<file path="src/rtl/pds_pkg.sv">
// Shared types, sizing constants and helpers for the power distribution controller.
package pds_pkg;

   localparam int NUM_PORTS   = 4;    // number of PSE ports
   localparam int PORT_PWR    = 15;   // power units drawn by one enabled port
   localparam int PRIO_LEVELS = 4;    // 2-bit priority, 3 is highest
   localparam int PWR_W       = 8;    // width of budget and allocation
   localparam int ACC_W       = 9;    // scan accumulator, one bit of headroom over PWR_W
   localparam int SCAN_LEN    = PRIO_LEVELS * NUM_PORTS;
   localparam int CNT_W       = $clog2(SCAN_LEN);
   localparam int IDX_W       = $clog2(NUM_PORTS);

   typedef enum logic [1:0] {
      CAPTURE = 2'd0,
      SCAN    = 2'd1,
      COMMIT  = 2'd2
   } pds_state_e;

   // Extract the 2-bit priority field of port idx from the packed priority vector.
   function automatic logic [1:0] prio_of(input logic [2*NUM_PORTS-1:0] prio,
                                          input int unsigned             idx);
      logic [2*NUM_PORTS-1:0] sh;
      sh = prio >> (2 * idx);
      return sh[1:0];
   endfunction

endpackage

</file>
<file path="src/rtl/pds_pwr_sum.sv">
// Allocated power for an enable vector: popcount(on) * PORT_PWR.
module pds_pwr_sum
   import pds_pkg::*;
(
   input  logic [NUM_PORTS-1:0] on_i,
   output logic [PWR_W-1:0]     pwr_o
);

   localparam int CW = $clog2(NUM_PORTS + 1);

   logic [CW-1:0] cnt;

   // Count enabled ports.
   always_comb begin
      cnt = '0;
      for (int i = 0; i < NUM_PORTS; i++) begin
         cnt = cnt + CW'(on_i[i]);
      end
   end

   assign pwr_o = PWR_W'(cnt) * PWR_W'(PORT_PWR);

endmodule

</file>
<file path="src/rtl/pds_alloc_ctrl.sv">
// Power distribution controller: repeating priority scan (highest level first,
// lowest index first within a level) with first-fit budget packing. The result
// is committed atomically at the end of each scan; live kill conditions and the
// global shutdown act on the enable vector every cycle.
// Handshake: none. Inputs are level-sampled every cycle; scan_done is a
// one-cycle pulse coinciding with a new committed enable vector.
module pds_alloc_ctrl
   import pds_pkg::*;
(
   input  logic                   clk,
   input  logic                   rst,
   input  logic [NUM_PORTS-1:0]   det,
   input  logic [NUM_PORTS-1:0]   off,
   input  logic [2*NUM_PORTS-1:0] prio,
   input  logic [PWR_W-1:0]       pwr_bdj,
   input  logic                   ports_off,
   output logic [NUM_PORTS-1:0]   on,
   output logic [PWR_W-1:0]       pwr_alloc,
   output logic                   scan_done
);

   pds_state_e             state_q, state_d;
   logic [CNT_W-1:0]       cnt_q, cnt_d;
   logic [ACC_W-1:0]       accum_q, accum_d;
   logic [NUM_PORTS-1:0]   cand_q, cand_d;
   logic [NUM_PORTS-1:0]   elig_s_q, elig_s_d;
   logic [2*NUM_PORTS-1:0] prio_s_q, prio_s_d;
   logic [PWR_W-1:0]       bdj_s_q, bdj_s_d;
   logic [NUM_PORTS-1:0]   on_q, on_d;
   logic [PWR_W-1:0]       pwr_alloc_q, pwr_alloc_d;
   logic                   scan_done_q, scan_done_d;

   logic [NUM_PORTS-1:0]   kill;
   logic [IDX_W-1:0]       idx;
   logic [1:0]             level;
   logic [ACC_W:0]         sum;
   logic                   fits;
   logic                   grant;

   // A port is killed the moment detection is lost or it is forced off.
   assign kill  = ~det | off;

   // Scan position: cnt walks levels 3..0, and within a level ports 0..N-1.
   assign idx   = IDX_W'(cnt_q % CNT_W'(NUM_PORTS));
   assign level = 2'(PRIO_LEVELS - 1) - 2'(cnt_q / CNT_W'(NUM_PORTS));

   // Budget test uses one extra bit so a near-full accumulator cannot wrap.
   assign sum   = {1'b0, accum_q} + (ACC_W + 1)'(PORT_PWR);
   assign fits  = sum <= {2'b00, bdj_s_q};
   assign grant = elig_s_q[idx] && (prio_of(prio_s_q, 32'(idx)) == level) && fits;

   // Next-state, scan datapath and enable vector.
   always_comb begin
      state_d     = state_q;
      cnt_d       = cnt_q;
      accum_d     = accum_q;
      cand_d      = cand_q;
      elig_s_d    = elig_s_q;
      prio_s_d    = prio_s_q;
      bdj_s_d     = bdj_s_q;
      on_d        = on_q & ~kill;
      scan_done_d = 1'b0;

      case (state_q)
         CAPTURE: begin
            elig_s_d = det & ~off;
            prio_s_d = prio;
            bdj_s_d  = pwr_bdj;
            accum_d  = '0;
            cand_d   = '0;
            cnt_d    = '0;
            state_d  = SCAN;
         end
         SCAN: begin
            if (grant) begin
               cand_d[idx] = 1'b1;
               accum_d     = sum[ACC_W-1:0];
            end
            cnt_d = cnt_q + CNT_W'(1);
            if (cnt_q == CNT_W'(SCAN_LEN - 1)) begin
               state_d = COMMIT;
            end
         end
         COMMIT: begin
            // Kill still masks the freshly committed candidates.
            on_d        = cand_q & ~kill;
            scan_done_d = 1'b1;
            state_d     = CAPTURE;
         end
         default: begin
            state_d = CAPTURE;
         end
      endcase

      // Global shutdown aborts any scan and holds the block in CAPTURE.
      if (ports_off) begin
         on_d        = '0;
         scan_done_d = 1'b0;
         state_d     = CAPTURE;
      end
   end

   pds_pwr_sum u_pwr_sum (
      .on_i  (on_d),
      .pwr_o (pwr_alloc_d)
   );

   // State and output registers; reset overrides everything.
   always_ff @(posedge clk) begin
      if (rst) begin
         state_q     <= CAPTURE;
         cnt_q       <= '0;
         accum_q     <= '0;
         cand_q      <= '0;
         elig_s_q    <= '0;
         prio_s_q    <= '0;
         bdj_s_q     <= '0;
         on_q        <= '0;
         pwr_alloc_q <= '0;
         scan_done_q <= 1'b0;
      end else begin
         state_q     <= state_d;
         cnt_q       <= cnt_d;
         accum_q     <= accum_d;
         cand_q      <= cand_d;
         elig_s_q    <= elig_s_d;
         prio_s_q    <= prio_s_d;
         bdj_s_q     <= bdj_s_d;
         on_q        <= on_d;
         pwr_alloc_q <= pwr_alloc_d;
         scan_done_q <= scan_done_d;
      end
   end

   assign on        = on_q;
   assign pwr_alloc = pwr_alloc_q;
   assign scan_done = scan_done_q;

endmodule

</file>
<file path="config.mk">
export PLATFORM = ihp-sg13g2
export DESIGN_NAME = pds_alloc_ctrl
export DESIGN_NICKNAME = d
export VERILOG_FILES = /design/src/rtl/pds_pkg.sv /design/src/rtl/pds_pwr_sum.sv /design/src/rtl/pds_alloc_ctrl.sv
export SDC_FILE = /design/constraint.sdc
export NUM_CORES = 1
export LEC_CHECK = 0
export BUFFER_PORTS_ARGS = -buffer_cell sg13g2_buf_2
export CAP_MARGIN = 20
export CORE_ASPECT_RATIO = 1.1
export CORE_MARGIN = 20
export CORE_UTILIZATION = 50
export CTS_BUF_LIST = sg13g2_buf_8 sg13g2_buf_16
export DETAILED_ROUTE_END_ITERATION = 6
export PLACE_DENSITY = 0.79
export RECOVER_POWER = 25
export SLEW_MARGIN = 30
export SYNTH_ARGS = -nofsm -noshare
export SYNTH_HDL_FRONTEND = slang
export SYNTH_SLANG_ARGS = --single-unit
</file>
<file path="constraint.sdc">
create_clock -name clk -period 1.55 [get_ports clk]
set_input_delay 0.0775 -clock clk [delete_from_list [all_inputs] [get_ports clk]]
set_output_delay 0.0775 -clock clk [all_outputs]
set_load 0.01 [all_outputs]
</file>
# Word level (Yosys, flattened, before mapping)
# Index checks and enable logic that the tools add are counted.
# word_totals
regBits,52
out_inout_bits,13
# classes
addsub,6
mul,1
magnitude_cmp,3
n_eq_ne,6
n_shift,1
mux,14
bitwise,8
n_reduce_logical,7
# ops
operator,count
9-bit one-hot mux with 2 select lines,1
4-bit one-hot mux with 2 select lines,2
4-bit AND,3
4-bit two-way mux,3
4-bit inverter,3
9-bit by 4-bit adder with 10-bit output (second input constant),1
10-bit by 8-bit less-or-equal comparator with 1-bit output,1
9-bit two-way mux,1
4-bit OR,2
8-bit by 3-bit right shift with 2-bit output,1
3-bit by 4-bit multiplier with 7-bit output (second input constant),1
3-bit by 1-bit adder with 3-bit output,2
4-bit by 1-bit adder with 4-bit output (second input constant),1
4-bit == test (second input constant),1
2-bit inequality test (second input constant),2
2-bit one-hot mux with 2 select lines,1
1-bit logical AND,3
2-bit by 3-bit < comparator with 1-bit output (second input constant),1
1-bit two-way mux,3
1-bit by 1-bit adder with 2-bit output,1
1-bit binary-select mux with 2-bit select,1
1-bit demux with 2-bit select,1
2-bit by 1-bit == test with 1-bit output (second input constant),1
2-bit == test,1
8 further kinds,8

# Depth between registers and ports, before layout
# Gate-level depths: netlist (run 1).
# logic_depth
depth_word,10
ltp_mapped,10
ltp_nobuf,7

# Hierarchy
# Synthesis (run 1) repeated with hierarchy kept, for this count alone.
# hier_totals
cells_unflattened,353
hier_area_um2,5377.7
# modules_own_cells
mod,instances,cells_each,area_each_um2,seq_area_each_um2
pds_alloc_ctrl,1,336,5207.1,2547.4
pds_pwr_sum,1,17,170.5,0.0

# Worst setup path after synthesis (run 1)
# OpenSTA, ideal clock, no wires.
# synth_path
path_kind,register to register
startpoint,reg accum_q[0]
endpoint,reg accum_q[5]
setup_time_ns,0.126
arrival_time_ns,1.280
required_ns,1.424
slack_ns,0.144
stages_incl_launch_ff,10
synth_period_minus_slack_ns,1.406
cell_sequence,dfrbpq_1 -> or4_1 -> buf_4 -> and2_2 -> a221oi_1 -> a221oi_1 -> o21ai_1 -> buf_4 -> mux2_1 -> a21oi_1
# synth_via
elab_chain_len,5
word_cells_on_any_way,7
classes_between,add/sub: 1; order compare: 1; eq/ne: 1; mux: 2; reduce/logical: 2
# synth_lines
element,line_no,rtl
start: declaration,pds_alloc_ctrl.sv:24,"logic [ACC_W-1:0] accum_q, accum_d;"
start signal: assignment,pds_alloc_ctrl.sv:124,accum_q <= accum_d;
9-bit by 4-bit adder with 10-bit output (*),pds_alloc_ctrl.sv:48,"assign sum = {1'b0, accum_q} + (ACC_W + 1)'(PORT_PWR);"
10-bit by 8-bit less-or-equal comparator with 1-bit output,pds_alloc_ctrl.sv:49,"assign fits = sum <= {2'b00, bdj_s_q};"
1-bit logical AND,pds_alloc_ctrl.sv:50,"assign grant = elig_s_q[idx] && (prio_of(prio_s_q, 32'(idx)) == level) && fits;"
2-bit inequality test (no line),n/a,
2-bit AND reduction (no line),n/a,
# Mark *: on every way between the ends. The rest lies on a longest branch, timed or not. The select of a mux whose other input is x is not followed.
# A chain may end at the register's enable or synchronous reset.

# Final worst setup path (run 1)
# layout_path
startpoint,reg accum_q[1]
endpoint,reg accum_q[6]
# Same word-level chain as after synthesis.

==> flow_summary.toml, run 1 <==
[status]
status = "completed"

[clock_tree]
path_clk_slew_ns = 0.03
ctsHtreeMaxLevel = 3
clkLatencyLatePin_ns = 0.18
cts-buffers-inserted = 9
cts_tree = "done"
cts.sinks = 49
clockBufferDepth = 2
clock-root-buffer = "buf_8"

[worst_setup_path]
critPathMaxStageDelay_ns = 0.29
critical_path_class = "flip-flop to flip-flop"
critPathRequiredTime_ns = 1.60
slowest_stage = "or4_1"
path_buf_inv = 2
cp_common_cell = "a221oi_1"
crit_path_end_kind = "flip-flop"
crit_chain = "or4_1 -> and2_2 -> a221oi_1 -> a221oi_1 -> o21ai_1 -> buf_2 -> buf_1 -> nand4_1 -> nand3_1"
crit_family = "simple AND/OR/NAND/NOR gates"
arrival_ns = 1.55
path_max_fanout = 7
cp-start-kind = "flip-flop"

[logic_synthesis]
ys_seq_area_share_pct = 46.3
synth_comb_area_leader = "simple AND/OR/NAND/NOR gates"
yosys_warnings = 1
synth_area_per_cell_um2 = 14.5
synthTopCellsByCount = "nand2_1, dfrbpq_1, nor2_1"
yosys-top-cells-area = "dfrbpq_1, nand2_1, a21oi_1, nor2_1, nand3_1"
synth.distinct_cells = 32
synth_top_cell_by_area = "dfrbpq_1"
yosysMostFrequentCell = "nand2_1"
synth-seq-cells = 49
synthXorXnorAreaFrac_pct = 0.840
yosysTopAreaCellShare_pct = 46.3
synthSimpleGateAreaFrac_pct = 29.1
synth_area_um2 = 5190
synthCells = 357
synth_ff_type = "dfrbpq_1"
synth_compound_area_share_pct = 14.1
synthMuxAreaShare_pct = 2.45

[placement]
dp_hpwl_um = 7690
dp_cells = 450
preCtsSetupSlack_ns = 0.0216
portBuffers = 37
place_congestion = 0.535

[cells_and_area]
seq_area_um2 = 2410
fill_cells = 518
drive_gt1_share_pct = 9.70
nets = 496
syn2layout_area_growth_pct = 20.1
multi_input_area_um2 = 2410
diodes = 0
final_cells = 474

[sta]
fmax_mhz = 670
worstMarginPinSlew_ns = 0.271
fin_crit_sh_pct = 96.2
fin_tns_setup_ns = 0
max-slew-margin-rel_pct = 89.2
fin_crit_ns = 1.49
rsz0062_at_grt = "true"
skew_ns = 0.00329
setup_viol = 0
drv_slew = 0
fin_ws_ns = 0.0582
drv_fanout = 0
hold_viol = 0

[drt]
wl_um = 9690
dr.pass1.iters = 4
drt_iter0_markers = 201
post_drt_wl_per_cell_um = 20.4
drc = 0
dr_total_vias = 2656
ant_nets = 0
vias_per_cell = 5.60

[pwr]
ir_drop_mv = 4.61
p_per_area_nw_per_um2 = 434
p_leak_nw = 253
p_total_w = 0.00271

[global_route]
overflow = 0
track_usage_pct = 6.84
antenna_found_initial = 0
grt_max_degree = 9
grt_pass1_vias = 2574
grt_first_pass_wirelength_um = 15800

[min_path]
hold_path.class = "input pin to flip-flop"

[floorplanning]
fp.dieH_um = 147
die_area_um2 = 20100
tapCellCount = 0
start_util_pct = 52.7
die_w_um = 137
boundaryPins = 40
rows = 27
core_um2 = 9850

[run]
cap_violations = 0
cell families (layout without fill, tap and decap cells):
group                  count (synthesis)  count (layout)
flip-flops                            49              49
multiplexers                           7               7
buffers and inverters                 51             119
XOR/XNOR                               3               3
AND/OR/NAND/NOR                      175             175
AO/OA/AOI/OAI                         70              70
other                                  2              51
layout make-up:
cell class / count / area share [%]
sequential: 49 / 38.6
multi-input combinational: 255 / 38.7
inverter: 24 / 2.10
tie: 51 / 5.94
clock buffer: 9 / 3.41
timing repair buffer: 79 / 10.7
clock inverter: 7 / 0.612
metrics by stage:
stage,util [%],hold WS (ns),instance area [um^2]
final,63.3,0.0683,6230
after global placement,60.2,0.248,5930
after floorplan,-,0.136,5540
after CTS,62.7,0.0599,6180
after global routing,63.3,0.0516,6230
after detailed placement,60.2,0.253,5930
metal layers:
layer   global-route usage [%]  routed length, um  up-vias
Metal4                       0                268        0
Metal5                       0                  0        -
Metal1                       -                  -     1424
Metal3                    10.2               4070       54
Metal2                    18.3               5350     1178
worst reg2reg max path: cells and delay by family (launching register included):
kind,cells,stage delay [ns]
buffers and inverters,2,0.23
AO/OA/AOI/OAI,3,0.31
AND/OR/NAND/NOR,4,0.63
flip-flops,1,0.20
worst paths after layout:
path | slack (ns) | cells after the start | startpoint | endpoint
worst max-delay path | 0.06 | 9 | accum_q[1]$_SDFFE_PP0P_ | accum_q[6]$_SDFFE_PP0P_
worst min-delay path | 0.07 | 3 | prio[6] | prio_s_q[6]$_SDFFE_PP0P_
worst max register to register | 0.06 | 9 | accum_q[1]$_SDFFE_PP0P_ | accum_q[6]$_SDFFE_PP0P_
worst min register to register | 0.27 | 1 | accum_q[8]$_SDFFE_PP0P_ | accum_q[8]$_SDFFE_PP0P_
power by group:
group / switching [W] / total [W] / internal, W
Clock: 0.000327 / 0.000768 / 0.000441
Combinational: 0.0000997 / 0.000175 / 0.0000756
Sequential: 0.0000168 / 0.00176 / 0.00175
state kept, by name, summed over array words and instances, names as in the netlist:
name and count:
pwr_alloc 5, elig_s_q 4, accum_q 9, on 4, scan_done 1, bdj_s_q 8
state_q 2, prio_s_q 8, cand_q 4, cnt_q 4
cell usage in the layout (no fill, tap or decap), types with 8 or more instances in the layout:
master / count
inv_1: 31
nor2_1: 34
nand2_1: 55
a21oi_1: 32
a21o_1: 11
nor2b_1: 11
nor3_1: 9
and2_1: 8
buf_2: 28
nand4_1: 10
o21ai_1: 11
a22oi_1: 9
buf_8: 11
buf_1: 48
tiehi: 49
dfrbpq_1: 46
nand3_1: 19
what timing repair did:
| item | CTS | global route |
|---|---|---|
| hold buffers | 0 | 0 |
| endpoints found under the setup margin | 0 | 10 |
| endpoints found under the hold margin | 0 | 0 |
| setup buffers | 0 | 8 |
| gates resized for setup | 0 | 6 |
No activity file was read; power rests on OpenSTA's default activity.
==> run 2, diff against run 1 <==
--- a/config.mk
+++ b/config.mk
@@ -5,14 +5,14 @@
 export SDC_FILE = /design/constraint.sdc
 export NUM_CORES = 1
 export LEC_CHECK = 0
-export BUFFER_PORTS_ARGS = -buffer_cell sg13g2_buf_2
+export BUFFER_PORTS_ARGS = -buffer_cell sg13g2_buf_4
 export CAP_MARGIN = 20
 export CORE_ASPECT_RATIO = 1.1
 export CORE_MARGIN = 20
-export CORE_UTILIZATION = 50
+export CORE_UTILIZATION = 58
 export CTS_BUF_LIST = sg13g2_buf_8 sg13g2_buf_16
 export DETAILED_ROUTE_END_ITERATION = 6
-export PLACE_DENSITY = 0.79
+export PLACE_DENSITY = 0.89
 export RECOVER_POWER = 25
 export SLEW_MARGIN = 30
 export SYNTH_ARGS = -nofsm -noshare
==> run 2 against run 1 <==
Critical path depth unchanged. Via count grew 3.6%. Total power increased by 0.31%. Clock power about the same. Sequential share of layout area down 1.3 points. Cell count grew 1.5%. Register-to-register slack worse by 0.04 ns. Core utilization up 13 points. Setup slack got worse by 0.040 ns. First-iteration DRC count rose by 3.5%. Non-clock buffer count is 7 higher.
==> flow_summary.toml, run 2 (synthesized netlist as in run 1, its figures left out) <==
[worst_setup_path]
crit_chain = "or4_1 -> nand3_1 -> a21o_1 -> a221oi_1 -> o21ai_1 -> buf_2 -> buf_2 -> mux2_1 -> a21oi_1"
crit_path_end_kind = "flip-flop"
critical_path_class = "flip-flop to flip-flop"
critPathRequiredTime_ns = 1.60
critical_path_depth = 9
worst_r2r_path_depth = 9
r2r_start = "accum_q[0]$_SDFFE_PP0P_"
path_buf_inv = 2
critPathMaxStageDelay_ns = 0.24
slowest_stage = "dfrbpq_1"
ff2ff_setup_slack_ns = 0.02
cp_common_cell = "buf_2"
cp-start-kind = "flip-flop"
crit_end = "accum_q[4]$_SDFFE_PP0P_"
timing.rr.end = "accum_q[4]$_SDFFE_PP0P_"
path_max_fanout = 7
arrival_ns = 1.58
crit_family = "compound AO/OA/AOI/OAI gates"
startpoint = "accum_q[0]$_SDFFE_PP0P_"

[placement]
dp_hpwl_um = 8060
place_congestion = 0.529
dp_cells = 453
portBuffers = 37
preCtsSetupSlack_ns = -0.0423

[sta]
fmax_mhz = 653
skew_ns = 0.00343
drv_fanout = 0
setup_viol = 0
worstMarginPinSlew_ns = 0.265
drv_slew = 0
fin_ws_ns = 0.0186
fin_crit_sh_pct = 98.8
max-slew-margin-rel_pct = 89.4
hold_viol = 0
fin_crit_ns = 1.53

[drt]
vias_per_cell = 5.72
drc = 0
dr_total_vias = 2752
dr.pass1.iters = 4
wl_um = 10500
drt_iter0_markers = 208
post_drt_wl_per_cell_um = 21.7
ant_nets = 0

[floorplanning]
fp.dieH_um = 139
rows = 25
core_um2 = 8480
die_area_um2 = 18100
start_util_pct = 61.2
tapCellCount = 0
boundaryPins = 40
die_w_um = 130

[cells_and_area]
final_util_pct = 75.8
drive_gt1_share_pct = 9.56
largest_register_ffs = 9
final_cells = 481
largest_register = "accum_q"
top_regs = "accum_q: 9 flops, bdj_s_q: 8 flops, prio_s_q: 8 flops"
mostFrequentLayoutCells = "nand2_1, tiehi, dfrbpq_1, buf_1, nor2_1"
nets = 503
syn2layout_area_growth_pct = 24.0
layout_commonest_cell = "nand2_1"
diodes = 0
fill_cells = 377

[clock_tree]
path_clk_slew_ns = 0.03
clockBufferDepth = 2
postCtsHoldBufs = 0
cts-buffers-inserted = 9
ctsHtreeMaxLevel = 3
cts_tree = "done"
clkLatencyLatePin_ns = 0.17
clock-root-buffer = "buf_8"
cts.sinks = 49

[run]
cap_violations = 0

[pwr]
p_leak_nw = 164
p_total_w = 0.00272
ir_drop_mv = 7.99
p_per_area_nw_per_um2 = 422

[global_route]
track_usage_pct = 7.90
overflow = 0
grt_first_pass_wirelength_um = 16500
grt_pass1_vias = 2617
grt_max_degree = 9
antenna_found_initial = 0

[min_path]
hold_path.class = "input pin to flip-flop"

[status]
status = "completed"
==> run 2: cell count changes in the layout (fill, tap and decap cells not counted) <==
cell           change
buf_2             -22
buf_8              -2
dlygate4sd2_1      +5
buf_4             +26
dfrbpq_2           -2
dfrbpq_1           +2
==> run 2: power by group <==
part / total [W] / internal [W] / switching, W
clock: 0.000765 / 0.000441 / 0.000324
sequential: 0.00176 / 0.00175 / 0.0000165
combinational: 0.000187 / 0.0000847 / 0.000103
==> run 2: timing repair <==
action                                  CTS  global route
hold endpoints to repair                  0             0
pin swaps                                 2             6
resized for setup                         1             7
endpoints found under the setup margin    9            12
setup buffers                             1            11
==> run 2: worst min-delay path by stage <==
stage	depth (start not counted)	end	from	slack, ns
3_3_place_gp	2	accum_q[5]$_SDFFE_PP0P_	rst	0.23
2_1_floorplan	1	scan_done$_SDFF_PP0_	ports_off	0.14
4_1_cts	2	accum_q[5]$_SDFFE_PP0P_	rst	0.05
6_report	2	accum_q[5]$_SDFFE_PP0P_	rst	0.06
3_5_place_dp	2	accum_q[5]$_SDFFE_PP0P_	rst	0.23
5_1_grt	2	accum_q[5]$_SDFFE_PP0P_	rst	0.05
==> run 2: metal layers <==
metal   track usage (%)  wire length, um
Metal3             10.5             4030
Metal4                0              702
Metal2             22.9             5730
Metal5                0                0
==> run 2: metrics by stage <==
step           hold WS [ns]  setup TNS, ns  area (um^2)
4_1_cts              0.0460              0         6380
2_1_floorplan         0.136              0         5540
5_1_grt              0.0457         -0.423         6430
3_3_place_gp          0.234              0         6120
3_5_place_dp          0.234         -0.168         6120
6_report             0.0555              0         6430
==> run 2: cell type report <==
type	count	area [um^2]	area share, %
inverters	24	131	2.03
tie cells	51	370	5.76
clock inverters	7	38.1	0.593
repair buffers	86	867	13.5
flip-flops and latches	49	2400	37.4
multi-input cells	255	2410	37.5
clock buffers	9	212	3.30
